$ cat config.mk
export PLATFORM = ihp-sg13g2
export DESIGN_NAME = cake_place_ctrl
export DESIGN_NICKNAME = d
export VERILOG_FILES = /design/src/rtl/cake_place_ctrl.sv
export SDC_FILE = /design/constraint.sdc
export NUM_CORES = 1
export LEC_CHECK = 0
export BUFFER_PORTS_ARGS = -buffer_cell sg13g2_buf_2
export CORE_MARGIN = 20
export CORE_UTILIZATION = 30
export CTS_CLUSTER_SIZE = 8
export DETAILED_ROUTE_END_ITERATION = 8
export MAX_ROUTING_LAYER = Metal4
export PLACE_DENSITY = 0.57
export SLEW_MARGIN = 0
export SYNTH_ARGS = -nofsm -noshare
export SYNTH_HDL_FRONTEND = slang
export SYNTH_SLANG_ARGS = --single-unit
export TNS_END_PERCENT = 10
$ cat constraint.sdc
create_clock -name clk -period 1 [get_ports clk]
set_clock_uncertainty 0.15 [all_clocks]
set_input_delay 0.15 -clock clk [delete_from_list [all_inputs] [get_ports clk]]
set_output_delay 0.15 -clock clk [all_outputs]
set_load 0.02 [all_outputs]
$ cat src/rtl/cake_place_ctrl.sv
// cake_place_ctrl: places the cake for the snake game.
// Pulses the generator load strobe, grid-aligns and bounds-checks the
// captured candidate, asks the occupancy unit whether the snake body
// covers it, retries on a bad candidate and falls back to a fixed cell
// after MAX_TRIES rejections.
// Optional build macro CAKE_TIMEOUT_EN: relocate the cake after it has
// sat uneaten for TIMEOUT_CYC cycles.
module cake_place_ctrl #(
  parameter int GRID_LOG2   = 4,
  parameter int X_MIN       = 16,
  parameter int X_MAX       = 608,
  parameter int Y_MIN       = 16,
  parameter int Y_MAX       = 448,
  parameter int MAX_TRIES   = 8,
  parameter int DEF_X       = 304,
  parameter int DEF_Y       = 304,
  parameter int TIMEOUT_CYC = 500000000
) (
  input  logic       clk,
  input  logic       rst_n,
  input  logic       game_start,
  input  logic       eaten,
  output logic       rand_drive,
  input  logic [9:0] rand_x,
  input  logic [9:0] rand_y,
  output logic       chk_req,
  output logic [9:0] chk_x,
  output logic [9:0] chk_y,
  input  logic       chk_ack,
  input  logic       chk_hit,
  output logic [9:0] cake_x,
  output logic [9:0] cake_y,
  output logic       cake_valid,
  output logic       fallback,
  output logic [7:0] eat_cnt
);

  localparam logic [9:0] GRID_MASK = ~10'((1 << GRID_LOG2) - 1);
  localparam logic [9:0] XMIN_C    = 10'(X_MIN);
  localparam logic [9:0] XMAX_C    = 10'(X_MAX);
  localparam logic [9:0] YMIN_C    = 10'(Y_MIN);
  localparam logic [9:0] YMAX_C    = 10'(Y_MAX);
  localparam logic [9:0] DEFX_C    = 10'(DEF_X);
  localparam logic [9:0] DEFY_C    = 10'(DEF_Y);
  localparam logic [3:0] TRIES_C   = 4'(MAX_TRIES);

  typedef enum logic [2:0] {
    IDLE, DRIVE, WAIT, SAMPLE, CHECK, RETRY, PLACED
  } state_t;

  state_t     state;
  logic [3:0] retry_cnt;
  logic [9:0] cx, cy;
  logic       in_bounds;

  // Snap the candidate onto the grid, then test it against the play field.
  assign cx        = rand_x & GRID_MASK;
  assign cy        = rand_y & GRID_MASK;
  assign in_bounds = (cx >= XMIN_C) && (cx <= XMAX_C) &&
                     (cy >= YMIN_C) && (cy <= YMAX_C);

`ifdef CAKE_TIMEOUT_EN
  localparam logic [28:0] LIFE_LAST = 29'(TIMEOUT_CYC - 1);
  logic [28:0] life_cnt;
  logic        life_end;
  assign life_end = (life_cnt == LIFE_LAST);
`endif

  // Placement sequencer; every output is a register updated here.
  always_ff @(posedge clk or negedge rst_n) begin
    if (!rst_n) begin
      state      <= IDLE;
      retry_cnt  <= '0;
      rand_drive <= 1'b0;
      chk_req    <= 1'b0;
      chk_x      <= '0;
      chk_y      <= '0;
      cake_x     <= DEFX_C;
      cake_y     <= DEFY_C;
      cake_valid <= 1'b0;
      fallback   <= 1'b0;
      eat_cnt    <= '0;
`ifdef CAKE_TIMEOUT_EN
      life_cnt   <= '0;
`endif
    end else begin
      rand_drive <= 1'b0;
      if (game_start) begin
        // Restart wins over everything, including a same-cycle eat or ack.
        state      <= DRIVE;
        rand_drive <= 1'b1;
        cake_valid <= 1'b0;
        chk_req    <= 1'b0;
        eat_cnt    <= '0;
        retry_cnt  <= '0;
      end else begin
        case (state)
          IDLE: ;
          DRIVE: state <= WAIT;
          // Generator captures y on this edge; both coords usable in SAMPLE.
          WAIT: state <= SAMPLE;
          SAMPLE: begin
            if (in_bounds) begin
              chk_x   <= cx;
              chk_y   <= cy;
              chk_req <= 1'b1;
              state   <= CHECK;
            end else begin
              state <= RETRY;
            end
          end
          CHECK: begin
            if (chk_ack) begin
              chk_req <= 1'b0;
              if (chk_hit) begin
                state <= RETRY;
              end else begin
                cake_x     <= chk_x;
                cake_y     <= chk_y;
                fallback   <= 1'b0;
                cake_valid <= 1'b1;
                state      <= PLACED;
`ifdef CAKE_TIMEOUT_EN
                life_cnt   <= '0;
`endif
              end
            end
          end
          RETRY: begin
            retry_cnt <= retry_cnt + 4'd1;
            if (retry_cnt + 4'd1 == TRIES_C) begin
              // Out of tries: use the fixed cell, no body check.
              cake_x     <= DEFX_C;
              cake_y     <= DEFY_C;
              fallback   <= 1'b1;
              cake_valid <= 1'b1;
              state      <= PLACED;
`ifdef CAKE_TIMEOUT_EN
              life_cnt   <= '0;
`endif
            end else begin
              rand_drive <= 1'b1;
              state      <= DRIVE;
            end
          end
          PLACED: begin
            retry_cnt <= '0;
`ifdef CAKE_TIMEOUT_EN
            life_cnt  <= life_cnt + 29'd1;
`endif
            if (eaten) begin
              cake_valid <= 1'b0;
              if (eat_cnt != 8'hFF) eat_cnt <= eat_cnt + 8'd1;
              rand_drive <= 1'b1;
              state      <= DRIVE;
            end
`ifdef CAKE_TIMEOUT_EN
            else if (life_end) begin
              cake_valid <= 1'b0;
              rand_drive <= 1'b1;
              state      <= DRIVE;
            end
`endif
          end
          default: state <= IDLE;
        endcase
      end
    end
  end

endmodule

### Word-level counts from Yosys, hierarchy flattened

Cells that the tools add are included.

* bits in registers: 51
* bits of input ports: 26
* output and inout port bits: 52
* word-level logic and storage cells: 89

* add/sub/neg operators: 2
* magnitude comparators: 4
* eq/ne operators: 17
* multiplexer cells: 37
* bitwise gates (word level): 1
* reductions and logical operators: 17

Operators by type and width (number)
* 10-bit 2-to-1 mux: 5
* 10-bit one-hot mux with 2 select lines: 2
* 8-bit 2-to-1 mux: 4
* 3-bit one-hot mux with 7 select lines: 1
* 10-bit by 5-bit greater-or-equal comparator with 1-bit output, second input constant: 2
* 3-bit != test, second input constant: 5
* 1-bit 2-to-1 mux: 14
* 3-bit 2-to-1 mux: 4
* 3-bit AND reduction: 4
* 10-bit <= comparator, second input constant: 1
* 10-bit by 9-bit <= comparator with 1-bit output, second input constant: 1
* 5-bit AND reduction: 2
* 3-bit equality test, second input constant: 3
* 8-bit by 1-bit adder with 8-bit output, second input constant: 1
* 2-bit != test, second input constant: 4
* 8-bit != test, second input constant: 1
* 4-bit one-hot mux with 2 select lines: 1
* 2-bit nonzero test: 4
* 3-bit by 2-bit equality test with 1-bit output, second input constant: 2
* 1-bit one-hot mux with 2 select lines: 3
* 3-bit nonzero test: 2
* 4-bit by 1-bit adder with 4-bit output, second input constant: 1
* 4-bit equality test, second input constant: 1
* 4-bit 2-to-1 mux: 1
* other kinds (7): 9

### Longest topological paths before layout

Gate-level depths: netlist of the first run.

* depth after elaboration: 7
* gate-level depth with buffers: 7
* depth with buffers taken out: 5

### Worst setup path before layout of the first run

No wires, ideal clock.

* kind: flip-flop to flip-flop
* from: register retry_cnt[0]
* to: register cake_x[6]
* library setup time: 0.118 ns
* arrival: 0.891 ns
* data required time: 0.732 ns
* slack: -0.159 ns
* cell stages (with the launch flop): 7
* buffers on the path: 1
* clock period less this slack: 1.159 ns
* path through: dfrbpq_1 nand3_1 nor3_1 o21ai_1 buf_4 a22oi_1 inv_1

* word-level cells in the longest chain between the ends: 4

Ends and longest elaborated chain
* from (decl): RTL line 52 `logic [3:0] retry_cnt;`
* from (signal assigned): RTL line 130 `retry_cnt <= retry_cnt + 4'd1;`
* 4-bit by 1-bit adder with 4-bit output: RTL line 131 `if (retry_cnt + 4'd1 == TRIES_C) begin`
* 4-bit equality test: RTL line 131
* 2-bit != test (no source line)
* 5-bit AND reduction (no source line)
* to (signal assigned): RTL line 118 `cake_x <= chk_x;`
* to (decl): RTL line 31 `output logic [9:0] cake_x,`

No other way between the ends.
A chain may end at the register's enable or synchronous reset.

### Final worst setup path of the first run

* from: register retry_cnt[0]
* to: register state[0]

* word-level cells in the longest chain between the ends: 5

Ends and longest elaborated chain
* 4-bit by 1-bit adder with 4-bit output: RTL line 131
* 4-bit equality test: RTL line 131
* 3-bit 2-to-1 mux: RTL line 131
* 3-bit one-hot mux with 7 select lines: RTL line 97 `case (state)`
* 3-bit 2-to-1 mux: RTL line 88 `if (game_start) begin`
* to (signal assigned): RTL line 90 `state <= DRIVE;`
* to (signal assigned): RTL line 99 `DRIVE: state <= WAIT;`
* to (signal assigned): RTL line 101 `WAIT: state <= SAMPLE;`
* to (decl): RTL line 51 `state_t state;`

No other way between the ends.

==> summary.txt, run 1 <==
STA
  – Slew @ Worst Pin: about 0.18 ns
  – Final setup fails: 39
  – Max-fanout violation count: 0
  – Fin. Hold Viols: 0
  – Tmin final: 1.11 ns
  – Slew headroom: 92.7%
  – Max Slew Vio Count: 0
  – Max Clk Rate: 899 MHz
  – Worst Slack Setup Final: -0.112 ns
  – Final TNS setup: -2.78 ns
  – RSZ-0062 raised after global routing: true
  – Crit share post-route: 111%

Clock tree
  – CTS H-tree depth: 3
  – Clock insertion delay at the later pin of the skew report: 0.24 ns
  – Clock slew at reported path FFs: 0.05 ns
  – Number of CTS-inserted buffers: 9
  – Clk Tree Root Cell: buf_4
  – CTS tree: built
  – Clk buf depth: 2
  – CTS sink cnt: between 40 and 50

Floorplanning
  – Starting density of the core: 31.3%
  – Die area: 0.0237 sq mm
  – Core area: roughly 0.012 sq mm
  – I/O pin count: 78
  – Tap cells: 0
  – # rows: 29
  – Die Width: 154 um
  – Die height: ~150 um

Routing
  – Drt pass-1 iters: 4
  – Routed WL per cell: 24.1 um
  – Vias per cell: 5.24
  – Routed vias: between 1.5k and 2k
  – Antenna-violating nets left: 0
  – DRT iter0 DRCs: 98
  – Post-Route WL: ~8.8 mm
  – # DRC: 0

Synth
  – Seq cells post-synth: between 40 and 50
  – Syn Inst Count: 227
  – Top cells by count, synth: 43 x dfrbpq_1, 22 x buf_1, 21 x o21ai_1
  – Seq/Total Area, Yosys: 54.2%
  – Ys Warns: 1
  – Post-synthesis cell area: 0.00388 sq mm
  – Synth top area share: between 50% and 60%
  – Synth Flop Type: dfrbpq_1
  – Top cells by area, synth: dfrbpq_1 54%, mux2_1 5.6%, o21ai_1 4.9%, buf_1 4.1%, nor2_1 3.4%
  – Post-synth top area cell: dfrbpq_1
  – Count leader, synth: dfrbpq_1
  – Synthesized area per cell: 17.1 sq um
  – Count of cell types in the netlist: 32

Final layout
  – Layout area overhead: 36.2%
  – Final design utilization: 42.6%
  – Nets: 390
  – # diodes: 0
  – Share of post-route cells with drive strength above 1: 30.0%

Global routing
  – GRT Util Overall: 7.29%
  – Total gr overflow: 0
  – Number of global-route vias before repair: 2054
  – Largest net degree at the start of global routing: 9
  – First-pass GRT wire length: 13.6 mm
  – Antenna violations before repair: 0

Power and ir drop
  – Int Pwr: ~3.8 mW
  – Peak supply drop: 7.55 mV
  – Logic gate share of total power: 25.2%
  – Seq pwr share: 60.2%
  – Clk pwr share: 14.6%
  – P per Cell Area: 959 mW/mm^2
  – Sw frac: 25.0%
  – Leakage power total: 473 nW
  – Net Sw Power: roughly 1.3 mW

Critical path
  – Slowest CP cell: dfrbpq_2
  – Worst setup path class: register to register
  – Reg2reg path depth: 6
  – Crit. End Element: register
  – Worst-path maximum fanout: 3
  – Worst setup SP type: register
  – Critical path required time: 0.96 ns
  – CP Data Arrival Time: 1.07 ns
  – Reg2reg setup slack: -0.11 ns
  – Origin of the critical flop-to-flop path: retry_cnt[0]
  – Setup crit start: retry_cnt[0]
  – Crit-path max cell delay: ~0.19 ns
  – Crit path cell chain: nand3_1 > buf_4 > o21ai_1 > o21ai_1 > a221oi_1 > o21ai_1
  – Most used cell, CP: o21ai_1

Placement
  – Pre-CTS setup slack: -0.263 ns
  – Hpwl dp: 7.05 mm
  – GP Congestion: between 0.6 and 0.7
  – Buffers on Ports: 53

Outcome
  – Failing checks: setup timing
  – Status: finished with violations

Min path
  – Hold Startpoint: eaten
  – Cell depth of the worst hold path: 4
  – Worst Hold Class: primary input to register

Job
  – Max Cap Viol: 0
cell usage in the layout, fill, tap and decap left out, drive strengths merged, types with 2 or more instances in the layout:
| cell | synthesis | final |
|---|---|---|
| buf | 27 | 146 |
| dfrbpq | 43 | 43 |
| inv | 19 | 24 |
| o21ai | 21 | 21 |
| nor2 | 19 | 19 |
| nand2 | 18 | 18 |
| tielo | 1 | 16 |
| mux2 | 12 | 12 |
| a22oi | 10 | 10 |
| a21oi | 8 | 8 |
| nor3 | 8 | 8 |
| and2 | 7 | 7 |
| nand4 | 7 | 7 |
| nand3 | 6 | 6 |
| xor2 | 5 | 5 |
| nand2b | 4 | 4 |
| and4 | 2 | 2 |
| or4 | 2 | 2 |
| nand3b | 2 | 2 |
through the flow:
step | std cells | hold slack [ns] | total power [mW] | area (sq um)
2_1_floorplan | 242 | 0.0970 | 3.73 | 4000
3_3_place_gp | 339 | 0.123 | 4.28 | 4920
3_5_place_dp | 339 | 0.127 | 4.29 | 4920
4_1_cts | 366 | 0.0167 | 5.11 | 5210
5_1_grt | 367 | 0.00895 | 5.34 | 5290
6_report | 367 | 0.0210 | 5.07 | 5290
layer usage:
layer	track usage, %	wire (um)	up-vias
Metal1	-	-	1052
Metal2	13.0	4690	842
Metal3	8.46	4040	29
Metal4	0	103	0
Metal5	-	0	-
logic make-up (layout without fill, tap and decap cells):
| kind of cell | after synthesis | in the layout | synth area share [%] |
|---|---|---|---|
| flops | 43 | 43 | 54.2 |
| compound gates | 41 | 41 | 10.3 |
| other cells | 1 | 16 | 0.187 |
| xor+xnor | 5 | 5 | 1.87 |
| mux | 12 | 12 | 5.61 |
| simple gates | 79 | 79 | 18.3 |
| buf+inv | 46 | 171 | 9.53 |
area by class of cell:
cell class | count | area [sq um]
clock buffer | 9 | 131
clock inverter | 5 | 27.2
fill | 781 | 7130
inverter | 19 | 103
multi-input combinational | 137 | 1450
sequential | 43 | 2120
tie | 16 | 116
timing repair buffer | 138 | 1350
flip-flops by register name (all words and copies together) (netlist names), 3 cells and up:
signal,cells
eat_cnt,8
cake_x,6
cake_y,6
chk_x,6
chk_y,6
retry_cnt,4
state,3
worst max-delay path: cells and delay by family, from the launching register on:
family                 cells  cell delay (ns)
AND/OR/NAND/NOR            1             0.08
flip-flops                 1             0.19
AO/OA/AOI/OAI              4             0.48
buffers and inverters      1             0.09
repair_timing:
| item | CTS | global route |
|---|---|---|
| setup endpoints to repair | 43 | 47 |
| pin swaps | 11 | 11 |
| hold buffers | 1 | 0 |
| gates resized for setup | 8 | 19 |
| hold endpoints to repair | 1 | 0 |
| setup buffers | 12 | 3 |
final timing paths:
kind,to
worst min register to register,cake_x[5]
worst max register to register,state[0]
worst min-delay path,state[1]
min in group asynchronous,state[1]
max in group asynchronous,eat_cnt[6]
worst max-delay path,state[0]
power groups by stage:
stage	sequential [mW]	clock, mW	combinational (mW)
floorplan	3.18	0	0.550
finish	3.05	0.743	1.28
CTS	3.06	0.772	1.27
detailed placement	3.09	0	1.20
global placement	3.09	0	1.19
global route	3.10	0.833	1.41
Note: power is estimated with default switching activity, not from simulation.
==> run 2, diff against run 1 <==
--- a/config.mk
+++ b/config.mk
@@ -6,6 +6,7 @@
 export NUM_CORES = 1
 export LEC_CHECK = 0
 export BUFFER_PORTS_ARGS = -buffer_cell sg13g2_buf_2
+export CORE_ASPECT_RATIO = 0.5
 export CORE_MARGIN = 20
 export CORE_UTILIZATION = 30
 export CTS_CLUSTER_SIZE = 8
==> summary.txt, run 2 (synthesis results as in run 1) <==
Outcome
  – Status: finished with violations (unchanged)
  – Failing checks: setup timing (unchanged)

Power and ir drop
  – Leakage power total: 460 nW (was 473 nW)
  – P per Cell Area: 1040 mW/mm^2 (was 959 mW/mm^2)
  – Design Power: 5.49 mW (was 5.07 mW)
  – Peak supply drop: 11.6 mV (was 7.55 mV)

Global routing
  – Metal3 global-route usage: 7.53% (was 8.46%)
  – GRT Util Overall: 6.91% (was 7.29%)
  – First-pass GRT wire length: 13.6 mm (about the same)
  – Metal4 usage: 0% (unchanged)
  – Largest net degree at the start of global routing: 9 (unchanged)
  – GRT busiest layer: Metal2 (unchanged)
  – Antenna violations before repair: 0 (unchanged)
  – Total gr overflow: 0 (unchanged)
  – Number of global-route vias before repair: 2124 (was 2054)
  – Routing usage on Metal2: 13.0% (about the same)

Placement
  – Hpwl dp: 7.06 mm (was 7.05 mm)
  – Pre-CTS setup slack: -0.287 ns (was -0.263 ns)
  – GP Congestion: 0.642 (was 0.639)
  – Buffers on Ports: 53 (unchanged)
  – Post-Place Cells: 342 (was 339)

Floorplanning
  – Starting density of the core: 32.1% (was 31.3%)
  – Die height: 120 um (was 154 um)
  – Die Width: 201 um (was 154 um)
  – Die area: 0.0242 sq mm (was 0.0237 sq mm)
  – Core area: 0.0121 sq mm (was 0.0124 sq mm)
  – Tap cells: 0 (unchanged)
  – # rows: 20 (was 29)
  – I/O pin count: 78 (unchanged)

Clock tree
  – CTS tree: built (unchanged)
  – CTS H-tree depth: 3 (unchanged)
  – Clk Tree Root Cell: buf_8 (was buf_4)
  – Clk buf depth: 2 (unchanged)
  – Number of CTS-inserted buffers: 9 (unchanged)
  – Clock slew at reported path FFs: 0.03 ns (was 0.05 ns)
  – CTS sink cnt: 43 (unchanged)
  – CTS Hold Bufs: 0 (was 1)
  – Clock insertion delay at the later pin of the skew report: 0.17 ns (was 0.24 ns)

Final layout
  – Most frequent cells in the layout: 70 x buf_1, 62 x buf_2, 38 x dfrbpq_1, 24 x inv_1, 21 x o21ai_1 (was 67 x buf_2, 54 x buf_1, 38 x dfrbpq_1, 24 x inv_1, 21 x o21ai_1)
  – Layout area overhead: 35.7% (was 36.2%)
  – Fillers: 733 (was 781)
  – Post-route insts no fill: 369 (was 367)
  – Share of post-route cells with drive strength above 1: 25.7% (was 30.0%)
  – # diodes: 0 (unchanged)
  – Max FFs per register: 8 (unchanged)
  – Nets: 390 (unchanged)
  – Final design utilization: 43.5% (was 42.6%)
  – Biggest register: eat_cnt (unchanged)
  – Commonest non-fill, non-tap cell in the layout: buf_1 (was buf_2)

STA
  – Tmin final: 1.15 ns (was 1.11 ns)
  – Max Slew Vio Count: 0 (unchanged)
  – Max-fanout violation count: 0 (unchanged)
  – Slew headroom: 90.9% (was 92.7%)
  – Max Clk Rate: 867 MHz (was 899 MHz)
  – RSZ-0062 raised after global routing: true (unchanged)
  – Final setup fails: 42 (was 39)
  – Crit share post-route: 115% (was 111%)
  – Fin. Hold Viols: 0 (unchanged)
  – Final TNS setup: -4.13 ns (was -2.78 ns)
  – Worst Slack Setup Final: -0.154 ns (was -0.112 ns)
  – Slew @ Worst Pin: 0.228 ns (was 0.183 ns)

Critical path
  – CP Data Arrival Time: 1.06 ns (was 1.07 ns)
  – Critical path required time: 0.91 ns (was 0.96 ns)
  – Worst setup path class: register to register (unchanged)
  – Worst setup SP type: register (unchanged)
  – Crit. End Element: register (unchanged)
  – Worst-path maximum fanout: 3 (unchanged)

Routing
  – Post-Route WL: 8.96 mm (was 8.83 mm)
  – Routed vias: 2004 (was 1923)
  – # DRC: 0 (unchanged)
  – Drt pass-1 iters: 4 (unchanged)
  – Vias per cell: 5.43 (was 5.24)
  – Routed WL per cell: 24.3 um (was 24.1 um)
  – DRT iter0 DRCs: 68 (was 98)
  – Antenna-violating nets left: 0 (unchanged)

Min path
  – Worst Hold Class: primary input to register (unchanged)

Job
  – Max Cap Viol: 0 (unchanged)
run 2: cell types whose count changed in the layout (fill, tap and decap cells not counted), moves of 2 or more:
cell	delta
nor2_2	-2
buf_8	+2
buf_1	+16
buf_4	-11
buf_2	-5
nor2_1	+2
run 2: worst max-delay path, stage by stage, from the launching register on:
cell and delay [ns]:
dfrbpq_1 0.18, and4_1 0.17, nand4_1 0.19, nand4_1 0.10
buf_2 0.10, xor2_1 0.11, nor2_1 0.04
run 2: area by class of cell:
cell class              instances  area [sq um]  area share [%]
tie cells                      16           116            2.20
flip-flops and latches         43          2120            40.1
clock buffers                  11           227            4.30
inverters                      19           103            1.96
repair buffers                138          1240            23.5
clock inverters                 5          27.2           0.516
multi-input cells             137          1440            27.4
run 2: per-layer routing:
layer,wire [um],part of all wire [%],vias to the layer above
Metal1,-,-,1057
Metal2,5150,57,905
Metal3,3620,40,42
Metal4,193,2.2,0
Metal5,0,0,-
run 2: per-stage QoR:
stage	cell area, sq um	hold slack, ns
6_report	5270	0.0451
5_1_grt	5270	0.0437
4_1_cts	5210	0.0406
3_5_place_dp	4800	0.128
3_3_place_gp	4800	0.122
2_1_floorplan	4000	0.0970
run 2: power breakdown:
group          switching [mW]  internal, mW
logic                   0.681         0.565
clock network           0.457         0.699
registers               0.192          2.89
run 2: what timing repair did:
item | in CTS | in global routing
resized for setup | 15 | 8
endpoints found under the setup margin | 43 | 43
endpoints found under the hold margin | 0 | 0
pin swaps | 25 | 9
setup buffers | 8 | 3
run 2: path summary, 6_finish.rpt:
| check | start | end | slack [ns] | cells after the start |
|---|---|---|---|---|
| worst min-delay path | rand_y[7] | chk_y[7] | 0.05 | 2 |
| min in group asynchronous | rst_n | chk_y[4] | 0.20 | 2 |
| worst min register to register | cake_x[5] | cake_x[5] | 0.13 | 2 |
| max in group asynchronous | rst_n | cake_y[8] | 0.36 | 2 |
| worst max register to register | eat_cnt[1] | eat_cnt[3] | -0.15 | 6 |
| worst max-delay path | eat_cnt[1] | eat_cnt[3] | -0.15 | 6 |
==> run 3, diff against run 2 <==
--- a/config.mk
+++ b/config.mk
@@ -8,11 +8,11 @@
 export BUFFER_PORTS_ARGS = -buffer_cell sg13g2_buf_2
 export CORE_ASPECT_RATIO = 0.5
 export CORE_MARGIN = 20
-export CORE_UTILIZATION = 30
+export CORE_UTILIZATION = 35
 export CTS_CLUSTER_SIZE = 8
 export DETAILED_ROUTE_END_ITERATION = 8
 export MAX_ROUTING_LAYER = Metal4
-export PLACE_DENSITY = 0.57
+export PLACE_DENSITY = 0.64
 export SLEW_MARGIN = 0
 export SYNTH_ARGS = -nofsm -noshare
 export SYNTH_HDL_FRONTEND = slang
==> summary.txt, run 3 (synthesis results as in run 1) <==
Final layout
  – Biggest register: eat_cnt (unchanged)
  – Multi-input logic area: 0.00144 sq mm (about the same)
  – Fillers: 577 (was 733)
  – Commonest non-fill, non-tap cell in the layout: buf_2 (was buf_1)
  – # diodes: 0 (unchanged)
  – Nets: 385 (was 390)
  – Register area: 0.00211 sq mm (was 0.00212 sq mm)
  – Share of post-route cells with drive strength above 1: 26.1% (was 25.7%)
  – Max FFs per register: 8 (unchanged)
  – Most frequent cells in the layout: 67 x buf_2, 64 x buf_1, 39 x dfrbpq_1, 24 x inv_1, 21 x o21ai_1 (was 70 x buf_1, 62 x buf_2, 38 x dfrbpq_1, 24 x inv_1, 21 x o21ai_1)
  – Post-route insts no fill: 364 (was 369)
  – Fin area: 0.00517 sq mm (was 0.00527 sq mm)
  – Layout area overhead: 33.0% (was 35.7%)

Floorplanning
  – Die height: 114 um (was 120 um)
  – # rows: 18 (was 20)
  – Core area: 0.0101 sq mm (was 0.0121 sq mm)
  – I/O pin count: 78 (unchanged)
  – Starting density of the core: 38.4% (was 32.1%)
  – Die Width: 189 um (was 201 um)
  – Tap cells: 0 (unchanged)
  – Die area: 0.0216 sq mm (was 0.0242 sq mm)

Clock tree
  – Clock insertion delay at the later pin of the skew report: 0.17 ns (about the same)
  – Clock slew at reported path FFs: 0.03 ns (about the same)
  – Clk buf depth: 2 (unchanged)
  – CTS Hold Bufs: 0 (unchanged)
  – Clk Tree Root Cell: buf_8 (unchanged)
  – CTS H-tree depth: 3 (unchanged)
  – CTS tree: built (unchanged)
  – CTS sink cnt: 43 (unchanged)
  – Number of CTS-inserted buffers: 9 (unchanged)

Critical path
  – Reg2reg path depth: 7 (was 6)
  – Worst setup SP type: register (unchanged)
  – Reg2reg setup slack: -0.13 ns (was -0.15 ns)
  – Origin of the critical flop-to-flop path: state[1] (was eat_cnt[1])
  – Critical path required time: 0.90 ns (was 0.91 ns)
  – CP Data Arrival Time: 1.04 ns (was 1.06 ns)
  – CP delay by family, top: compound AO/OA/AOI/OAI gates (was simple AND/OR/NAND/NOR gates)
  – Worst setup path class: register to register (unchanged)
  – Most used cell, CP: o21ai_1 (was nand4_1)
  – Worst-path maximum fanout: 5 (was 3)
  – Critical path buffers and inverters: 2 (was 1)
  – Crit path depth: 7 (was 6)
  – Crit. End Element: register (unchanged)
  – Slowest CP cell: dfrbpq_2 (was nand4_1)
  – Crit-path max cell delay: 0.19 ns (about the same)
  – Worst R2R End: state[0] (was eat_cnt[3])
  – Crit path cell chain: buf_2 > buf_1 > mux2_1 > nand3_1 > o21ai_1 > a221oi_1 > o21ai_1 (was and4_1 > nand4_1 > nand4_1 > buf_2 > xor2_1 > nor2_1)

Outcome
  – Status: finished with violations (unchanged)
  – Failing checks: setup timing (unchanged)

Routing
  – Routed vias: 1962 (was 2004)
  – Vias per cell: 5.39 (was 5.43)
  – Antenna-violating nets left: 0 (unchanged)
  – Routed WL per cell: 23.5 um (was 24.3 um)
  – Drt pass-1 iters: 4 (unchanged)
  – DRT iter0 DRCs: 82 (was 68)
  – Post-Route WL: 8.55 mm (was 8.96 mm)
  – # DRC: 0 (unchanged)

Global routing
  – Number of global-route vias before repair: 2082 (was 2124)
  – GRT Util Overall: 7.74% (was 6.91%)
  – Total gr overflow: 0 (unchanged)
  – Largest net degree at the start of global routing: 9 (unchanged)
  – Antenna violations before repair: 0 (unchanged)
  – First-pass GRT wire length: 13.5 mm (was 13.6 mm)

Min path
  – Worst Hold Class: primary input to async pin (was primary input to register)

STA
  – Crit share post-route: 113% (was 115%)
  – Fin. Hold Viols: 0 (unchanged)
  – Tmin final: 1.13 ns (was 1.15 ns)
  – Slew headroom: 91.3% (was 90.9%)
  – Max Clk Rate: 881 MHz (was 867 MHz)
  – Max-fanout violation count: 0 (unchanged)
  – Final setup fails: 43 (was 42)
  – Slew @ Worst Pin: 0.219 ns (was 0.228 ns)
  – Max Slew Vio Count: 0 (unchanged)
  – Worst Slack Setup Final: -0.134 ns (was -0.154 ns)
  – Final TNS setup: -4.25 ns (was -4.13 ns)
  – RSZ-0062 raised after global routing: true (unchanged)

Placement
  – GP Congestion: 0.721 (was 0.642)
  – Buffers on Ports: 53 (unchanged)
  – Hpwl dp: 6.93 mm (was 7.06 mm)
  – Placement-stage cell area: 0.00481 sq mm (was 0.00480 sq mm)
  – Post-Place Cells: 340 (was 342)
  – Pre-CTS setup slack: -0.289 ns (was -0.287 ns)

Job
  – Max Cap Viol: 0 (unchanged)

Power and ir drop
  – Leakage power total: 341 nW (was 460 nW)
  – P per Cell Area: 1050 mW/mm^2 (was 1040 mW/mm^2)
  – Peak supply drop: 9.82 mV (was 11.6 mV)
  – Design Power: 5.42 mW (was 5.49 mW)
==> run 3: through the flow <==
step / hold slack [ns] / util (%)
after global placement: 0.123 / 47.5
final: 0.0767 / 51.0
after CTS: 0.0641 / 50.4
after detailed placement: 0.127 / 47.5
after global routing: 0.0752 / 51.0
after floorplan: 0.0970 / -
==> run 3: what timing repair did <==
item / in CTS / in global routing
endpoints found under the hold margin: 0 / 0
setup endpoints to repair: 43 / 43
gates resized for setup: 8 / 7
setup buffers: 3 / 5
pin swaps: 15 / 17
==> run 3: worst max-delay path by stage <==
stage,startpoint,endpoint,slack [ns]
after floorplan,rand_x[8],chk_x[4],-0.14
after global placement,rand_x[8],chk_y[4],-0.23
after detailed placement,rand_x[8],chk_y[4],-0.29
after CTS,state[1],eat_cnt[1],-0.16
after global routing,state[1],eat_cnt[1],-0.23
final,state[1],state[0],-0.13
==> run 3: per-layer routing <==
metal	wire, um	part of all wire, %	GRT usage [%]	up-vias
Metal2	4760	56	14.5	895
Metal4	91	1.1	0	0
Metal3	3700	43	8.48	23
Metal5	0	0	-	-
Metal1	-	-	-	1044
==> run 3: power by group <==
group | internal (mW) | switching, mW | total [mW]
clock | 0.698 | 0.443 | 1.14
combinational | 0.523 | 0.684 | 1.21
sequential | 2.89 | 0.178 | 3.07
==> run 3: area by class of cell <==
class	instances	share of cell area, %
Sequential cell	43	40.9
Multi-Input combinational cell	137	27.8
Timing Repair Buffer	133	22.1
Clock buffer	11	4.39
Tie cell	16	2.25
Inverter	19	2.00
Clock inverter	5	0.527
